## src/rtl/spad_quench_ctrl.sv

```systemverilog
// rtl/spad_quench_ctrl.sv - event-driven SPAD active quench/hold-off/reset sequencer
// Optional feature macro: SPAD_EVT_COUNTER_EN adds photon_cnt/cnt_clr and the saturating counter.
module spad_quench_ctrl #(
  parameter int QUENCH_CYC = 25,
  parameter int HOLD_CYC   = 50,
`ifdef SPAD_EVT_COUNTER_EN
  parameter int RESET_CYC  = 25,
  parameter int CNT_W      = 16
`else
  parameter int RESET_CYC  = 25
`endif
) (
  input  logic             clk,
  input  logic             rst_n,
  input  logic             enable,
  input  logic             avalanche,
`ifdef SPAD_EVT_COUNTER_EN
  input  logic             cnt_clr,
  output logic [CNT_W-1:0] photon_cnt,
`endif
  output logic             geiger_mode_en,
  output logic             quench,
  output logic             reset,
  output logic             busy,
  output logic             photon_pulse
);

  typedef enum logic [2:0] {
    S_IDLE,
    S_ARMED,
    S_QUENCH,
    S_HOLD,
    S_RESET
  } state_t;

  localparam logic [15:0] QUENCH_LD = 16'(QUENCH_CYC - 1);
  localparam logic [15:0] HOLD_LD   = 16'(HOLD_CYC - 1);
  localparam logic [15:0] RESET_LD  = 16'(RESET_CYC - 1);

  state_t      state, state_nx;
  logic [15:0] dur, dur_nx;
  logic        s1, s2, s3;
  logic        av_edge;

  assign av_edge = s2 & ~s3;

  // Three-flop synchroniser on the asynchronous comparator output; runs in every state
  always_ff @(posedge clk) begin
    if (!rst_n) begin
      s1 <= 1'b0;
      s2 <= 1'b0;
      s3 <= 1'b0;
    end else begin
      s1 <= avalanche;
      s2 <= s1;
      s3 <= s2;
    end
  end

  // State and duration counter registers
  always_ff @(posedge clk) begin
    if (!rst_n) begin
      state <= S_IDLE;
      dur   <= 16'd0;
    end else begin
      state <= state_nx;
      dur   <= dur_nx;
    end
  end

  // Next-state logic; edges outside ARMED are simply ignored (dead time)
  always_comb begin
    state_nx = state;
    dur_nx   = dur;
    case (state)
      S_IDLE: begin
        if (enable) state_nx = S_ARMED;
      end
      S_ARMED: begin
        if (!enable) begin
          state_nx = S_IDLE;
        end else if (av_edge) begin
          state_nx = S_QUENCH;
          dur_nx   = QUENCH_LD;
        end
      end
      S_QUENCH: begin
        if (dur == 16'd0) begin
          state_nx = S_HOLD;
          dur_nx   = HOLD_LD;
        end else begin
          dur_nx = dur - 16'd1;
        end
      end
      S_HOLD: begin
        if (dur == 16'd0) begin
          state_nx = S_RESET;
          dur_nx   = RESET_LD;
        end else begin
          dur_nx = dur - 16'd1;
        end
      end
      S_RESET: begin
        if (dur == 16'd0) begin
          state_nx = enable ? S_ARMED : S_IDLE;
        end else begin
          dur_nx = dur - 16'd1;
        end
      end
      default: begin
        state_nx = S_IDLE;
        dur_nx   = 16'd0;
      end
    endcase
  end

  // Outputs registered from the next state so they line up with the state register
  always_ff @(posedge clk) begin
    if (!rst_n) begin
      geiger_mode_en <= 1'b0;
      quench         <= 1'b0;
      reset          <= 1'b0;
      busy           <= 1'b0;
      photon_pulse   <= 1'b0;
    end else begin
      geiger_mode_en <= (state_nx != S_IDLE);
      quench         <= (state_nx == S_QUENCH);
      reset          <= (state_nx == S_RESET);
      busy           <= (state_nx == S_QUENCH) || (state_nx == S_HOLD) || (state_nx == S_RESET);
      photon_pulse   <= (state == S_ARMED) && (state_nx == S_QUENCH);
    end
  end

`ifdef SPAD_EVT_COUNTER_EN
  // Saturating photon counter; a clear coincident with a pulse keeps that photon
  always_ff @(posedge clk) begin
    if (!rst_n) begin
      photon_cnt <= '0;
    end else if (cnt_clr) begin
      photon_cnt <= photon_pulse ? CNT_W'(1) : '0;
    end else if (photon_pulse && (photon_cnt != {CNT_W{1'b1}})) begin
      photon_cnt <= photon_cnt + CNT_W'(1);
    end
  end
`endif

endmodule

```

## config.mk

```make
export PLATFORM = ihp-sg13g2
export DESIGN_NAME = spad_quench_ctrl
export DESIGN_NICKNAME = d
export VERILOG_FILES = /design/src/rtl/spad_quench_ctrl.sv
export SDC_FILE = /design/constraint.sdc
export NUM_CORES = 1
export LEC_CHECK = 0
export ABC_AREA = 1
export BUFFER_PORTS_ARGS = -buffer_cell sg13g2_buf_4
export CAP_MARGIN = 25
export CORE_MARGIN = 20
export CORE_UTILIZATION = 59
export DETAILED_ROUTE_END_ITERATION = 8
export GPL_ROUTABILITY_DRIVEN = 0
export PLACE_DENSITY_LB_ADDON = 0.2
export SLEW_MARGIN = 10
export SYNTH_ARGS = -nofsm -noshare
export SYNTH_HDL_FRONTEND = slang
export SYNTH_SLANG_ARGS = --single-unit
```

## constraint.sdc

```tcl
create_clock -name clk -period 1.95 [get_ports clk]
set_input_delay 0.195 -clock clk [delete_from_list [all_inputs] [get_ports clk]]
set_output_delay 0.195 -clock clk [all_outputs]
set_load 0.01 [all_outputs]
```

## ihp-sg13g2_excerpts/config.mk

```make
# Some lines of ihp-sg13g2/config.mk
# A value set with ?= is a default, which the design's own settings replace.
export DONT_USE_CELLS += \
sg13g2_lgcp_1 \
sg13g2_sighold \
sg13g2_slgcp_1 \
sg13g2_dfrbp_2
export CORE_MARGIN ?= 17.5
export PLACE_DENSITY ?= 0.65
export MIN_ROUTING_LAYER    ?= Metal2
export MAX_ROUTING_LAYER    ?= Metal5
```

## ihp-sg13g2_excerpts/tech.lef

```lef
# Some lines of ihp-sg13g2/lef/sg13g2_tech.lef
LAYER Metal2
  TYPE ROUTING ;
  DIRECTION VERTICAL ;
  PITCH 0.48 ;
  WIDTH 0.20 ;
END Metal2
LAYER Metal3
  TYPE ROUTING ;
  DIRECTION HORIZONTAL ;
  PITCH 0.42 ;
  WIDTH 0.20 ;
END Metal3
LAYER Metal4
  TYPE ROUTING ;
  DIRECTION VERTICAL ;
  PITCH 0.48 ;
  WIDTH 0.20 ;
END Metal4
LAYER Metal5
  TYPE ROUTING ;
  DIRECTION HORIZONTAL ;
  PITCH 0.42 ;
  WIDTH 0.20 ;
END Metal5
# Some lines of ihp-sg13g2/lef/sg13g2_stdcell.lef
SITE CoreSite
  CLASS CORE ;
  SIZE 0.48 BY 3.78 ;
END CoreSite
```

## ihp-sg13g2_excerpts/setRC.tcl

```tcl
# Some lines of ihp-sg13g2/setRC.tcl
# Resistance in kohm and capacitance in pF, per um of wire. Final timing uses extracted values instead.
set_layer_rc -layer Metal2 -resistance 2.53519E-03 -capacitance 1.69121E-04
set_layer_rc -layer Metal3 -resistance 1.54329E-03 -capacitance 1.82832E-04
set_layer_rc -layer Metal4 -resistance 6.31424E-04 -capacitance 1.66454E-04
set_layer_rc -layer Metal5 -resistance 6.84051E-04 -capacitance 8.57431E-05
set_wire_rc -signal -resistance 2.07259E-03 -capacitance 1.73072E-04
set_wire_rc -clock -resistance 2.48603E-03 -capacitance 1.44812E-04
```

## ihp-sg13g2_excerpts/cells.lib

```liberty
/* An excerpt, not the whole library; the values are those that the flow read. Cells: for some kinds
   of gate, the type with the most total area after synthesis of run 1. It also covers part of the
   worst setup path after synthesis of run 1. Some of that path's arcs have their delay table, in
   full. The other tables are samples, cut to their first index points. Everything else is left out.
   */
/* ihp-sg13g2/lib/sg13g2_stdcell_typ_1p20V_25C.lib */
library (sg13g2_stdcell_typ_1p20V_25C) {
  delay_model : table_lookup;
  capacitive_load_unit (1,pf);
  leakage_power_unit : "1pW";
  time_unit : "1ns";
  voltage_unit : "1V";
  nom_temperature : 25;
  nom_voltage : 1.2;
  operating_conditions (sg13g2_stdcell_typ_1p20V_25C) {
    process : 1;
    temperature : 25;
    voltage : 1.2;
  }
  power_lut_template (POWER_7x7ds1) {
    variable_1 : input_transition_time;
    variable_2 : total_output_net_capacitance;
  }
  lu_table_template (TIMING_DELAY_7x7ds1) {
    variable_1 : input_net_transition;
    variable_2 : total_output_net_capacitance;
  }
  power_lut_template (passive_POWER_7x1ds1) {
    variable_1 : input_transition_time;
  }
  cell (sg13g2_a21oi_1) {
    area : 9.072;
    cell_leakage_power : 114.477;
    pin (Y) {
      direction : "output";
      function : "!((A1*A2)+B1)";
    }
    pin (A1) {
      direction : "input";
      capacitance : 0.00301392;
    }
    pin (A2) {
      direction : "input";
      capacitance : 0.00304949;
    }
    pin (B1) {
      direction : "input";
      capacitance : 0.00287829;
    }
  }
  cell (sg13g2_dfrbpq_1) {
    area : 48.9888;
    cell_leakage_power : 510.516;
    pin (Q) {
      direction : "output";
      function : "IQ";
      timing () {
        related_pin : "CLK";
        timing_sense : non_unate;
        timing_type : rising_edge;
        cell_fall (TIMING_DELAY_7x7ds1) {
          index_1 ("0.0186, 0.0966, 0.174, 0.3294, 0.6408, 1.263, 2.5074");
          index_2 ("0.001, 0.0234, 0.039, 0.0648, 0.108, 0.18, 0.3");
          values ( \
            "0.154285, 0.209118, 0.243731, 0.300859, 0.396453, 0.555453, 0.820278", \
            "0.191894, 0.246853, 0.281603, 0.338701, 0.434144, 0.593605, 0.857955", \
            "0.217177, 0.272107, 0.306819, 0.363899, 0.459339, 0.618299, 0.883161", \
            "0.253708, 0.308658, 0.343414, 0.400468, 0.495945, 0.654813, 0.919667", \
            "0.304544, 0.359502, 0.394272, 0.451322, 0.546755, 0.705678, 0.97054", \
            "0.373717, 0.428682, 0.463415, 0.520528, 0.615938, 0.774976, 1.03977", \
            "0.460282, 0.51517, 0.549932, 0.607023, 0.702482, 0.861511, 1.12629" \
          );
        }
      }
    }
    pin (CLK) {
      direction : "input";
      capacitance : 0.00276968;
      internal_power () {
        rise_power (passive_POWER_7x1ds1) {
          index_1 ("0.0186, 0.0966");
          values ( \
            "0.0110468, 0.0106605" \
          );
        }
      }
    }
    pin (D) {
      direction : "input";
      capacitance : 0.00141962;
    }
    pin (RESET_B) {
      direction : "input";
      capacitance : 0.00508666;
    }
    ff (IQ,IQN) {
      clear : "RESET_B'";
      clocked_on : "CLK";
      next_state : "D";
    }
  }
  cell (sg13g2_inv_1) {
    area : 5.4432;
    cell_leakage_power : 63.0032;
    pin (Y) {
      direction : "output";
      function : "!(A)";
    }
    pin (A) {
      direction : "input";
      capacitance : 0.00286745;
    }
  }
  cell (sg13g2_nand2_1) {
    area : 7.2576;
    cell_leakage_power : 81.2456;
    pin (Y) {
      direction : "output";
      function : "!(A*B)";
      internal_power () {
        related_pin : "B";
        rise_power (POWER_7x7ds1) {
          index_1 ("0.0186, 0.0966");
          index_2 ("0.001, 0.0234");
          values ( \
            "0.00191815, 0.00206323", \
            "0.00176814, 0.00192937" \
          );
        }
      }
    }
    pin (A) {
      direction : "input";
      capacitance : 0.00288593;
    }
    pin (B) {
      direction : "input";
      capacitance : 0.00297812;
    }
  }
  cell (sg13g2_nor2_1) {
    area : 7.2576;
    cell_leakage_power : 82.9235;
    pin (Y) {
      direction : "output";
      function : "!(A+B)";
    }
    pin (A) {
      direction : "input";
      capacitance : 0.00304068;
    }
    pin (B) {
      direction : "input";
      capacitance : 0.00291906;
    }
  }
  cell (sg13g2_nor2_2) {
    area : 10.8864;
    pin (Y) {
      direction : "output";
      function : "!(A+B)";
      timing () {
        related_pin : "A";
        timing_sense : negative_unate;
        timing_type : combinational;
        cell_rise (TIMING_DELAY_7x7ds1) {
          index_1 ("0.0186, 0.0966, 0.174, 0.3294, 0.6408, 1.263, 2.5074");
          index_2 ("0.001, 0.0234, 0.039, 0.0648, 0.108, 0.18, 0.3");
          values ( \
            "0.0393946, 0.106203, 0.15156, 0.226241, 0.351065, 0.55913, 0.905332", \
            "0.0627281, 0.136898, 0.183051, 0.258155, 0.383367, 0.591488, 0.938075", \
            "0.0745904, 0.16073, 0.209575, 0.286174, 0.411712, 0.620061, 0.966714", \
            "0.0886413, 0.198483, 0.254663, 0.338018, 0.468399, 0.678387, 1.02547", \
            "0.103554, 0.253653, 0.325128, 0.424193, 0.570256, 0.792368, 1.14477", \
            "0.12346, 0.326083, 0.422011, 0.551189, 0.728166, 0.984079, 1.36435", \
            "0.151259, 0.4223, 0.551574, 0.725507, 0.961217, 1.27751, 1.72753" \
          );
        }
      }
    }
    pin (A) {
      direction : "input";
      capacitance : 0.00580332;
    }
    pin (B) {
      direction : "input";
      capacitance : 0.00560432;
    }
  }
}
```

# Word-level counts from Yosys, hierarchy flattened

Index checks and enable logic that the tools add are counted.

$add $sub $neg: 1
Multiply operators: 0
Divide/modulo/power cells: 0
Order comparisons: 0
Equal/unequal tests: 10
Shifts and indexed selects: 0
Mux-type cells: 14
Bitwise gates (word level): 3
Reduce and logical (&&, ||, !) cells: 7

Operator list:

| kind                    | count |
|---|---|
| $mux W16                | 5 |
| $pmux W16 S5            | 1 |
| $mux W3                 | 6 |
| $logic_not A16 Y1       | 1 |
| $sub A16 B1 Y16 const B | 1 |
| $pmux W3 S5             | 1 |
| $eq A3 B2 Y1 const B    | 4 |
| $eq A3 B3 Y1 const B    | 2 |
| $ne A2 B2 Y1 const B    | 3 |
| $reduce_and A4 Y1       | 1 |
| $eq A3 B1 Y1 const B    | 1 |
| $logic_not A3 Y1        | 1 |
| $reduce_bool A3 Y1      | 1 |
| $logic_or A1 B1 Y1      | 2 |
| $not A1 Y1              | 2 |
| $and A1 B1 Y1           | 1 |
| $logic_and A1 B1 Y1     | 1 |
| $mux W1                 | 1 |

Register bits after elaboration: 27
Bits in latches: 0
Memory bits (writable): 0
Bits in read-only memories: 0
Input bits: 4
Word-level logic and storage cells: 45
Memories kept: 0

# Depth between registers and ports, before layout

Gate-level depths: netlist of run 1.

Depth after elaboration: 8
Gate-level depth with buffers: 12

# Least setup slack after synthesis of run 1

OpenSTA, ideal clock, no wires.

Kind: register -> register
Start: register dur[0]
End: register dur[4]
Setup time: 121 ps
Arrival: 1644 ps
Required time: 1829 ps
Slack: 185 ps
Stages on the path, launching flop included: 13
Path buffers: 2
Clock period less this slack: 1765 ps
Cell sequence: dfrbpq_1 -> nor2_2 -> nand4_1 -> nor3_2 -> nand4_1 -> nor3_2 -> nand4_1 -> nand3_1 -> buf_4 -> inv_1 -> buf_4 -> o21ai_1 -> nor2_1

Cells in the longest elaborated chain, start to end: 3

RTL lines:

| item                                                 | line | source |
|---|---|---|
| start: declaration                                   | 41   | `logic [15:0] dur, dur_nx;` |
| start signal: assignment                             | 67   | `dur <= dur_nx;` |
| $sub A16 B1 Y16 or $logic_not A16 Y1 (tied branches) | --   |  |
| $mux W16, or another cell as far along               | 104  | `if (dur == 16'd0) begin` |
| $pmux W16 S5 or $reduce_and A4 Y1 (tied branches)    | --   |  |

Several ways; a longest one is shown, not always the timed one. The select of a mux whose other input is x is not followed.
A chain may end at the register's enable or synchronous reset.

# Worst setup path after layout of run 1

Start: register dur[0]
End: register dur[13]

The elaborated chain is that of the path after synthesis.

# Use of the excerpt's cells after synthesis of run 1

Instances and area:

| cell             | count | area of all instances (µm²) |
|---|---|---|
| dfrbpq_1         | 26    | 1273.7 |
| nand2_1          | 33    | 239.5 |
| a21oi_1          | 17    | 154.2 |
| nor2_1           | 21    | 152.4 |
| inv_1            | 27    | 147.0 |
| nor2_2           | 1     | 10.9 |
| other types (18) | 60    | 618.7 |
| total            | 185   | 2596.4 |

# Slew, load and delay along the worst setup path after synthesis of run 1

OpenSTA, ideal clock, no wires.

Kind: register -> register
Launch clock arrival: 0.0000 ns

Arc by arc:

| cell     | arc    | edges      | slew at the input (ns) | fanout | load (pF) | cell delay (ns) |
|---|---|---|---|---|---|---|
| dfrbpq_1 | CLK->Q | rise->fall | 0.0000                 | 3      | 0.0115    | 0.1711 |
| nor2_2   | A->Y   | fall->rise | 0.0447                 | 4      | 0.0140    | 0.0875 |
| nand4_1  | A->Y   | rise->fall | 0.0774                 | 4      | 0.0137    | 0.1813 |
| nor3_2   | C->Y   | fall->rise | 0.1870                 | 4      | 0.0119    | 0.1409 |
| nand4_1  | A->Y   | rise->fall | 0.1322                 | 5      | 0.0194    | 0.2501 |
| nor3_2   | C->Y   | fall->rise | 0.2489                 | 5      | 0.0174    | 0.1822 |
| nand4_1  | A->Y   | rise->fall | 0.1720                 | 3      | 0.0085    | 0.1686 |
| nand3_1  | A->Y   | fall->rise | 0.1486                 | 1      | 0.0039    | 0.0697 |
| buf_4    | A->X   | rise->rise | 0.0550                 | 9      | 0.0269    | 0.1116 |
| inv_1    | A->Y   | rise->fall | 0.0450                 | 5      | 0.0150    | 0.0646 |
| buf_4    | A->X   | fall->fall | 0.0555                 | 10     | 0.0289    | 0.0997 |
| o21ai_1  | A2->Y  | fall->rise | 0.0377                 | 1      | 0.0030    | 0.0799 |
| nor2_1   | B->Y   | rise->fall | 0.0691                 | 1      | 0.0014    | 0.0370 |

Arrival: 1.6442 ns
Required time: 1.8292 ns
Slack: 0.1850 ns

==> impl_metrics.yaml, run 1 <==
clock_network:
  ctsLongestPathBuffers: 2
  cts_made_buffers: 5
  clkTransAtPathRegs_ps: 70
  clock_latency_ps: 200
  clockRootBuffer: "buf_2"
  cts-htree-levels: 2
  cts_hold_buffers: 0
  cts_tree: "built"
  cts.sinks: 26
layout:
  area_growth_pct: 16.3
  antennaDiodeCount: 0
  final_cell_area_um2: 3020
  nets: 241
  drive_gt1_frac: 0.0802
  fill_cells: 205
yosys:
  synth_seq_cells: 26
  synth_top_area_cell: "dfrbpq_1"
  synth-main-ff-cell: "dfrbpq_1"
  synth.area.top_cells: "dfrbpq_1 (49%), nand2_1 (9.2%), a21oi_1 (5.9%)"
  yosys-top-cells-count: "nand2_1 (33), inv_1 (27), dfrbpq_1 (26)"
  synth_cell_types: 24
  synth_area_per_cell_um2: 14.0
  netlist.area_leader.share: 0.491
  synth-seq-area-share: 0.491
  syn_area_um2: 2600
  yosysMostFrequentCell: "nand2_1"
  yosys_warnings: 1
  postSynthCellCount: 185
floorplanning:
  core.rowCount: 16
  die_h_um: 106
  die_w_um: 106
  nWellTaps: 0
  core_region_area_um2: 3980
  die_area_um2: 11300
  initial_core_util: 0.653
  pin_count: 9
timing:
  period_minus_slack_ps: 1820
  fmax_ghz: 0.549
  layout_setup_ws_ps: 127
  finalSetupViolCount: 0
  post-route-period-util: 0.935
  maxSlewViolCount: 0
  final-hold-violation-count: 0
  max_slew_margin: 0.920
  skew_ps: 6.93
  drv_fanout: 0
  worst_pin_slew_ps: 201
global_route:
  grt_max_degree: 9
  grt_pass1_wl_mm: 6.64
  grtUsageTotal: 0.0533
  grt_overflow_total: 0
  antenna_found_initial: 0
  grt_pass1_vias: 1220
setup_path:
  end_kind: "flip-flop"
  path_delay_family: "simple AND/OR/NAND/NOR gates"
  critPathKind: "flip-flop to flip-flop"
  crit_arrival_ps: 1900
  critPathSlowestCell: "dfrbpq_1"
  cp-start-kind: "flip-flop"
  cp_max_fo: 5
  crit_chain: "nor2_2 > nand4_1 > nor3_2 > nand4_1 > nor3_2 > nand4_1 > nand3_1 > inv_1 > buf_1 > nand2_1 > nand2_1 > nor2_1"
  worstPathRequired_ps: 2030
  critPathBufInv: 2
  path_common_cell: "nand4_1"
  critPathMaxStageDelay_ps: 220
drt:
  postRouteWirelength_mm: 4.02
  drc_errors: 0
  drtIter0Drc: 128
  wl_metal4_um: 247
  wire_per_inst_um: 17.0
  wl_metal3_mm: 1.65
  via_per_inst: 5.39
  vias: 1277
  ant_nets: 0
  dr.pass1.iters: 4
  metal2_length_mm: 2.13
pwr:
  p_leak_nw: 70.1
  seq_power_share: 0.519
  p_sw_mw: 0.540
  power_frac_clock: 0.088
  power_density_nw_per_um2: 571
  swShare: 0.313
  p_int_mw: 1.19
  irDropWorstVdd_v: 0.00426
  power_frac_comb: 0.393
placement:
  placed_area_um2: 2920
  post-dp-hpwl_mm: 3.23
  numPortBuffers: 8
  pre_cts_ws_ps: 185
outcome:
  outcome: "completed"
run:
  cap_violations: 0
worst_hold_path:
  worstHoldPathType: "primary input to flip-flop"
==> cells by family after synthesis <==
group	synth area share
AND/OR/NAND/NOR	0.291
AO/OA/AOI/OAI	0.102
buffers and inverters	0.0804
flip-flops	0.491
XOR/XNOR	0.0335
other	0.00280
==> metrics by stage <==
stage          utilization  hold slack (ps)  TNS, ps  power, mW  std cells
2_1_floorplan            -              241        0       1.37        210
3_3_place_gp         0.734              248        0       1.51        224
3_5_place_dp         0.734              252        0       1.54        224
4_1_cts              0.748              126        0       1.69        231
5_1_grt              0.759              114    -40.0       1.83        237
6_report             0.759              137        0       1.73        237
==> power groups by stage <==
stage	clock, mW	sequential, mW	combinational [mW]
CTS	0.160	0.896	0.636
global route	0.181	0.900	0.754
finish	0.152	0.896	0.678
global placement	0	0.907	0.608
detailed placement	0	0.911	0.633
floorplan	0	0.903	0.468
==> cell usage in the layout (no fill, tap or decap) <==
| cell type | synthesis | final |
|---|---|---|
| tiehi | 1 | 26 |
| inv_1 | 27 | 29 |
| buf_1 | 1 | 17 |
| a22oi_1 | 1 | 1 |
| nand2_1 | 33 | 33 |
| or2_1 | 1 | 1 |
| nor2b_1 | 4 | 4 |
| dfrbpq_1 | 26 | 26 |
| nand3b_1 | 2 | 2 |
| and2_1 | 2 | 2 |
| xnor2_1 | 6 | 6 |
| buf_4 | 2 | 8 |
| nor3_2 | 2 | 2 |
| nand4_1 | 5 | 5 |
| nor2_2 | 1 | 1 |
| buf_2 | 2 | 5 |
| inv_2 | 1 | 1 |
| nor3_1 | 8 | 8 |
| nand3_1 | 5 | 5 |
| nor2_1 | 21 | 21 |
| o21ai_1 | 11 | 11 |
| a21oi_1 | 17 | 17 |
| nand2_2 | 2 | 2 |
| nand2b_1 | 4 | 4 |
==> tightest hold or removal path: cells and delay by family <==
family                 cells  cell delay [ps]
buffers and inverters      2               90
and+or+nand+nor            1               30
==> metal layers <==
metal   up-vias  share of wire  global-route usage
Metal2      540           0.53               0.139
Metal4        0          0.061             0.00308
Metal3       51           0.41              0.0793
Metal5        -              0                   0
Metal1      686              -                   -
==> final timing paths <==
path              from  endpoint  slack (ps)  cells after the start
max             dur[0]   dur[13]         130                     12
min reg2reg         s1        s2         270                      2
max reg2reg     dur[0]   dur[13]         130                     12
min          avalanche        s1         140                      3
==> sequential cells by signal, summed over array words and instances, names as in the netlist <==
signal / count
busy: 1
dur: 16
geiger_mode_en: 1
photon_pulse: 1
quench: 1
reset: 1
s1: 1
s2: 1
s3: 1
state: 2
==> final cells by class <==
type / count / area (um2) / area share
Inverter: 28 / 154 / 0.0511
Clock inverter: 2 / 10.9 / 0.00361
Clock buffer: 5 / 45.4 / 0.0150
Timing Repair Buffer: 25 / 240 / 0.0793
Multi-Input combinational cell: 125 / 1110 / 0.367
Sequential cell: 26 / 1270 / 0.422
Tie cell: 26 / 189 / 0.0625
==> what timing repair did <==
item,CTS,global route
setup endpoints to repair,0,11
setup buffers,0,6
gates resized for setup,0,0
Power figures use the tool's default switching activity.
==> run 2, diff against run 1 <==
REMOVE_ABC_BUFFERS = 1   (was not set)
==> run 2 against run 1 <==
Effect of this change:
- die area unchanged
- power rose by 0.21%
- sequential power hardly changed
- clock-buffer cell count unchanged
- non-clock buffer count down 2
- cell count fell by 0.84%
- sequential share of layout area is 0.18 points higher
- sequential cell count unchanged
==> impl_metrics.yaml, run 2 (synthesized netlist as in run 1, its figures left out) <==
outcome:
  outcome: "completed"
setup_path:
  critPathBufInv: 1
  critPathMaxStageDelay_ps: 210
  critPathKind: "flip-flop to flip-flop"
  worstPathRequired_ps: 2040
  path_delay_family: "simple AND/OR/NAND/NOR gates"
  cp-start-kind: "flip-flop"
  end_kind: "flip-flop"
  regToRegSetupSlack_ps: 120
  critPathLaunch: "dur[0]"
  cp_max_fo: 7
  r2r-end: "dur[6]"
  rr_startpoint: "dur[0]"
  crit_arrival_ps: 1920
  rr_worst_depth: 13
  critPathSlowestCell: "dfrbpq_1"
  crit_chain: "nor2_2 > nand4_1 > nor3_2 > nand4_1 > nor3_2 > nand3_1 > nand2_2 > nand2_2 > buf_1 > o21ai_1 > nand2_1 > nand2_1 > nor2_1"
global_route:
  grtUsageTotal: 0.0550
  grt_pass1_vias: 1263
  grt_overflow_total: 0
  grt_pass1_wl_mm: 6.79
  grt_max_degree: 9
  antenna_found_initial: 0
layout:
  post-route-util: 0.756
  fill_cells: 189
  finalNonFillerCells: 235
  drive_gt1_frac: 0.0851
  layout_commonest_cell: "nand2_1"
  multi_input_area_um2: 1110
  layout_common_cells: "nand2_1 (33), inv_1 (28), dfrbpq_1 (26), tiehi (26), nor2_1 (21)"
  antennaDiodeCount: 0
  top_regs: "dur (16), state (2)"
  top_register: "dur"
  regArea_um2: 1270
  nets: 239
  largest_register_ffs: 16
  area_growth_pct: 15.8
floorplanning:
  die_h_um: 106
  die_area_um2: 11300
  nWellTaps: 0
  core.rowCount: 16
  core_region_area_um2: 3980
  pin_count: 9
  die_w_um: 106
  initial_core_util: 0.653
run:
  cap_violations: 0
placement:
  placed_cells: 224
  numPortBuffers: 8
  post-dp-hpwl_mm: 3.24
clock_network:
  cts-htree-levels: 2
  clkTransAtPathRegs_ps: 70
  ctsLongestPathBuffers: 2
  clock_latency_ps: 200
  cts.sinks: 26
  cts_made_buffers: 5
  cts_tree: "built"
  clockRootBuffer: "buf_2"
timing:
  fmax_ghz: 0.546
  worst_pin_slew_ps: 216
  max_slew_margin: 0.914
  finalSetupViolCount: 0
  drv_fanout: 0
  skew_ps: 6.02
  hold_ws_ps: 127
  post-route-period-util: 0.939
  final-hold-violation-count: 0
  maxSlewViolCount: 0
  period_minus_slack_ps: 1830
pwr:
  irDropWorstVdd_v: 0.00638
  p_leak_nw: 75.1
  power_density_nw_per_um2: 575
drt:
  wire_per_inst_um: 17.3
  via_per_inst: 5.41
  dr.pass1.iters: 6
  wl_metal4_um: 121
  postRouteWirelength_mm: 4.07
  wl_metal3_mm: 1.72
  vias: 1272
  metal2_length_mm: 2.23
  drc_errors: 0
  drtIter0Drc: 91
  ant_nets: 0
worst_hold_path:
  min_delay_worst_endpoint: "s1"
  min_path_cells: 3
  worstHoldStart: "avalanche"
  worstHoldPathType: "primary input to flip-flop"
==> run 2: changes by cell type in the layout (fill, tap and decap cells not counted), sizes merged <==
cell / previous run / this run
buf: 30 / 28
==> run 2: timing repair <==
action | 4_1_cts | 5_1_grt
hold endpoints to repair | 0 | 0
setup endpoints to repair | 0 | 11
setup buffers | 0 | 4
resized for setup | 0 | 1
hold buffers | 0 | 0
==> run 2: metal layers <==
metal   track usage  vias to the layer above  part of all wire
Metal1            -                      677                 -
Metal2        0.144                      563              0.55
Metal3       0.0839                       32              0.42
Metal4            0                        0             0.030
Metal5            0                        -                 0
==> run 2: power by group <==
group          switching, mW  total, mW  internal, mW
logic                  0.406      0.677         0.271
clock network          0.103      0.158        0.0546
registers             0.0392      0.894         0.855
==> run 2: worst max path at each step <==
stage | end | slack [ps] | cells after the start
after detailed placement | dur[6] | 190 | 12
after CTS | dur[6] | 160 | 12
after floorplan | dur[4] | 7 | 10
after global routing | dur[6] | -10 | 13
after global placement | dur[6] | 270 | 13
final | dur[6] | 120 | 13
==> run 2: area by class of cell <==
class | count | share of cell area
clock buffer | 5 | 0.0151
inverter | 28 | 0.0519
multi-input combinational | 125 | 0.368
clock inverter | 2 | 0.00362
timing repair buffer | 23 | 0.0748
tie | 26 | 0.0628
sequential | 26 | 0.424
==> run 2: tightest hold or removal path, cell delays in order <==
cell	delay (ps)
buf_4	60
nand2_1	30
inv_1	20
==> run 2: metrics by stage <==
stage,power [mW],setup WS (ps),setup TNS [ps],cell area (um2)
after detailed placement,1.54,192,0,2920
final,1.73,119,0,3010
after CTS,1.69,161,0,2980
after global placement,1.51,274,0,2920
after global routing,1.84,-12.1,-12.1,3010
after floorplan,1.36,6.72,0,2720
==> run 3, diff against run 2 <==
ABC_AREA = not set   (was 1)
==> run 3 against run 2 <==
Effect of this change:
- die area is 0.22% lower
- first-iteration DRC count is 22% higher
- sequential cell count stayed put
- clock power is 3% higher
- critical path depth is 6 lower
- power is 42% lower
- synthesized cell count is 12% lower
- cell count is 14% lower
- sequential share of layout area is 0.91 points higher
- worst hold slack better by 2.5 ps
- clock skew is 2.6 ps lower
- via count is 3.5% lower
==> impl_metrics.yaml, run 3 <==
drt:
  postRouteWirelength_mm: 4.02
  dr.pass1.iters: 4
  via_per_inst: 6.05
  wire_per_inst_um: 19.8
  drtIter0Drc: 111
  ant_nets: 0
  drc_errors: 0
  vias: 1228
layout:
  fill_cells: 189
  top_regs: "dur (16), state (2)"
  largest_register_ffs: 16
  layout_common_cells: "dfrbpq_1 (26), tiehi (26), a21oi_1 (20)"
  top_register: "dur"
  antennaDiodeCount: 0
  multi_input_area_um2: 1210
  area_growth_pct: 13.7
  finalNonFillerCells: 203
  drive_gt1_frac: 0.0739
  nets: 207
  regArea_um2: 1270
timing:
  tns_ps: 0
  worst_pin_slew_ps: 381
  rsz0062_at_grt: "no"
  max_slew_margin: 0.848
  hold_ws_ps: 129
  drv_fanout: 0
  period_minus_slack_ps: 1590
  fmax_ghz: 0.630
  maxSlewViolCount: 0
  finalSetupViolCount: 0
  skew_ps: 3.41
  post-route-period-util: 0.814
  final-hold-violation-count: 0
global_route:
  antenna_found_initial: 0
  grtUsageTotal: 0.0559
  grt_max_degree: 9
  grt_pass1_wl_mm: 7.03
  grt_pass1_vias: 1207
  grt_overflow_total: 0
clock_network:
  cts_made_buffers: 5
  clkTransAtPathRegs_ps: 70
  cts_tree: "built"
  cts_hold_buffers: 0
  cts-htree-levels: 2
  cts_setup_buffers: 0
  clock_latency_ps: 210
  ctsLongestPathBuffers: 2
  clockRootBuffer: "buf_2"
  cts.sinks: 26
  cts.repair.resized: 0
setup_path:
  crit_chain: "or4_1 > nor4_2 > a21oi_1 > o21ai_1 > buf_1 > buf_1 > nor2_1"
  path_common_cell: "buf_1"
  crit_arrival_ps: 1680
  cp-start-kind: "flip-flop"
  cp_max_fo: 7
  critPathKind: "flip-flop to flip-flop"
  critPathMaxStageDelay_ps: 320
  end_kind: "flip-flop"
  worstPathRequired_ps: 2050
  critPathSlowestCell: "nor4_2"
yosys:
  yosys-top-cells-count: "dfrbpq_1 (26), a21oi_1 (20), nor2_1 (16)"
  synth-seq-area-share: 0.492
  synth_cell_types: 27
  synth_seq_cells: 26
  yosys_warnings: 1
  yosysMostFrequentCell: "dfrbpq_1"
  netlist.area_leader.share: 0.492
  postSynthCellCount: 162
  synth_top_area_cell: "dfrbpq_1"
  syn_area_um2: 2590
  synth_area_per_cell_um2: 16.0
  synth-main-ff-cell: "dfrbpq_1"
  synth.area.top_cells: "dfrbpq_1 (49%), a21oi_1 (7.0%), nor2_1 (4.5%)"
pwr:
  power_density_nw_per_um2: 340
  p_leak_nw: 78.3
  irDropWorstVdd_v: 0.00291
floorplanning:
  nWellTaps: 0
  core_region_area_um2: 3980
  die_w_um: 106
  die_area_um2: 11300
  pin_count: 9
  die_h_um: 106
  initial_core_util: 0.651
  core.rowCount: 16
placement:
  numPortBuffers: 8
  placed_cells: 196
  post-dp-hpwl_mm: 3.17
outcome:
  outcome: "completed"
run:
  cap_violations: 0
worst_hold_path:
  worstHoldPathType: "primary input to flip-flop"
==> run 3: metrics by stage <==
step	setup slack [ps]	util	instance area (um2)	total power, mW
floorplan	439	-	2710	0.824
global placement	501	0.726	2890	0.848
detailed placement	387	0.726	2890	0.853
CTS	370	0.740	2940	1.00
global route	227	0.740	2940	1.03
finish	363	0.740	2940	1.00
==> run 3: power breakdown <==
group / internal (mW) / switching [mW] / total, mW
Combinational: 0.0395 / 0.0632 / 0.103
Clock: 0.0547 / 0.107 / 0.162
Sequential: 0.731 / 0.00629 / 0.737
Total: 0.825 / 0.177 / 1.00
==> run 3: logic make-up (layout without fill, tap and decap cells) <==
family | count (synthesis) | in the layout | share of synthesized area
xor gates and xnor gates | 8 | 8 | 0.0449
and+or+nand+nor | 71 | 71 | 0.263
AOI/OAI and AO/OA | 42 | 42 | 0.161
other | 1 | 26 | 0.00281
DFF | 26 | 26 | 0.492
buffers and inverters | 14 | 30 | 0.0365
==> run 3: per-layer routing <==
layer   up-vias  GRT usage  wire length, um
Metal1      646          -                -
Metal2      546      0.158             2180
Metal3       36     0.0764             1690
Metal4        0          0              154
Metal5        -          0                0
==> run 3: critical path: cells and delay by family (launching register included) <==
| kind | cells | cell delay (ps) |
|---|---|---|
| AOI/OAI and AO/OA | 2 | 240 |
| and+or+nand+nor | 3 | 690 |
| buffers and inverters | 2 | 330 |
| DFF | 1 | 230 |
==> run 3: area by class of cell <==
cell class	instances	share of cell area
Clock buffer	5	0.0154
Timing Repair Buffer	16	0.0592
Multi-Input combinational cell	121	0.412
Clock inverter	2	0.00370
Sequential cell	26	0.433
Inverter	7	0.0129
Tie cell	26	0.0641
==> run 3: path summary, 6_finish.rpt <==
path              slack [ps]       from  endpoint  depth (start not counted)
setup / recovery         360     dur[0]    dur[2]                          7
hold / removal           130  avalanche        s1                          2
setup reg to reg         360     dur[0]    dur[2]                          7
hold reg to reg          280         s1        s2                          1
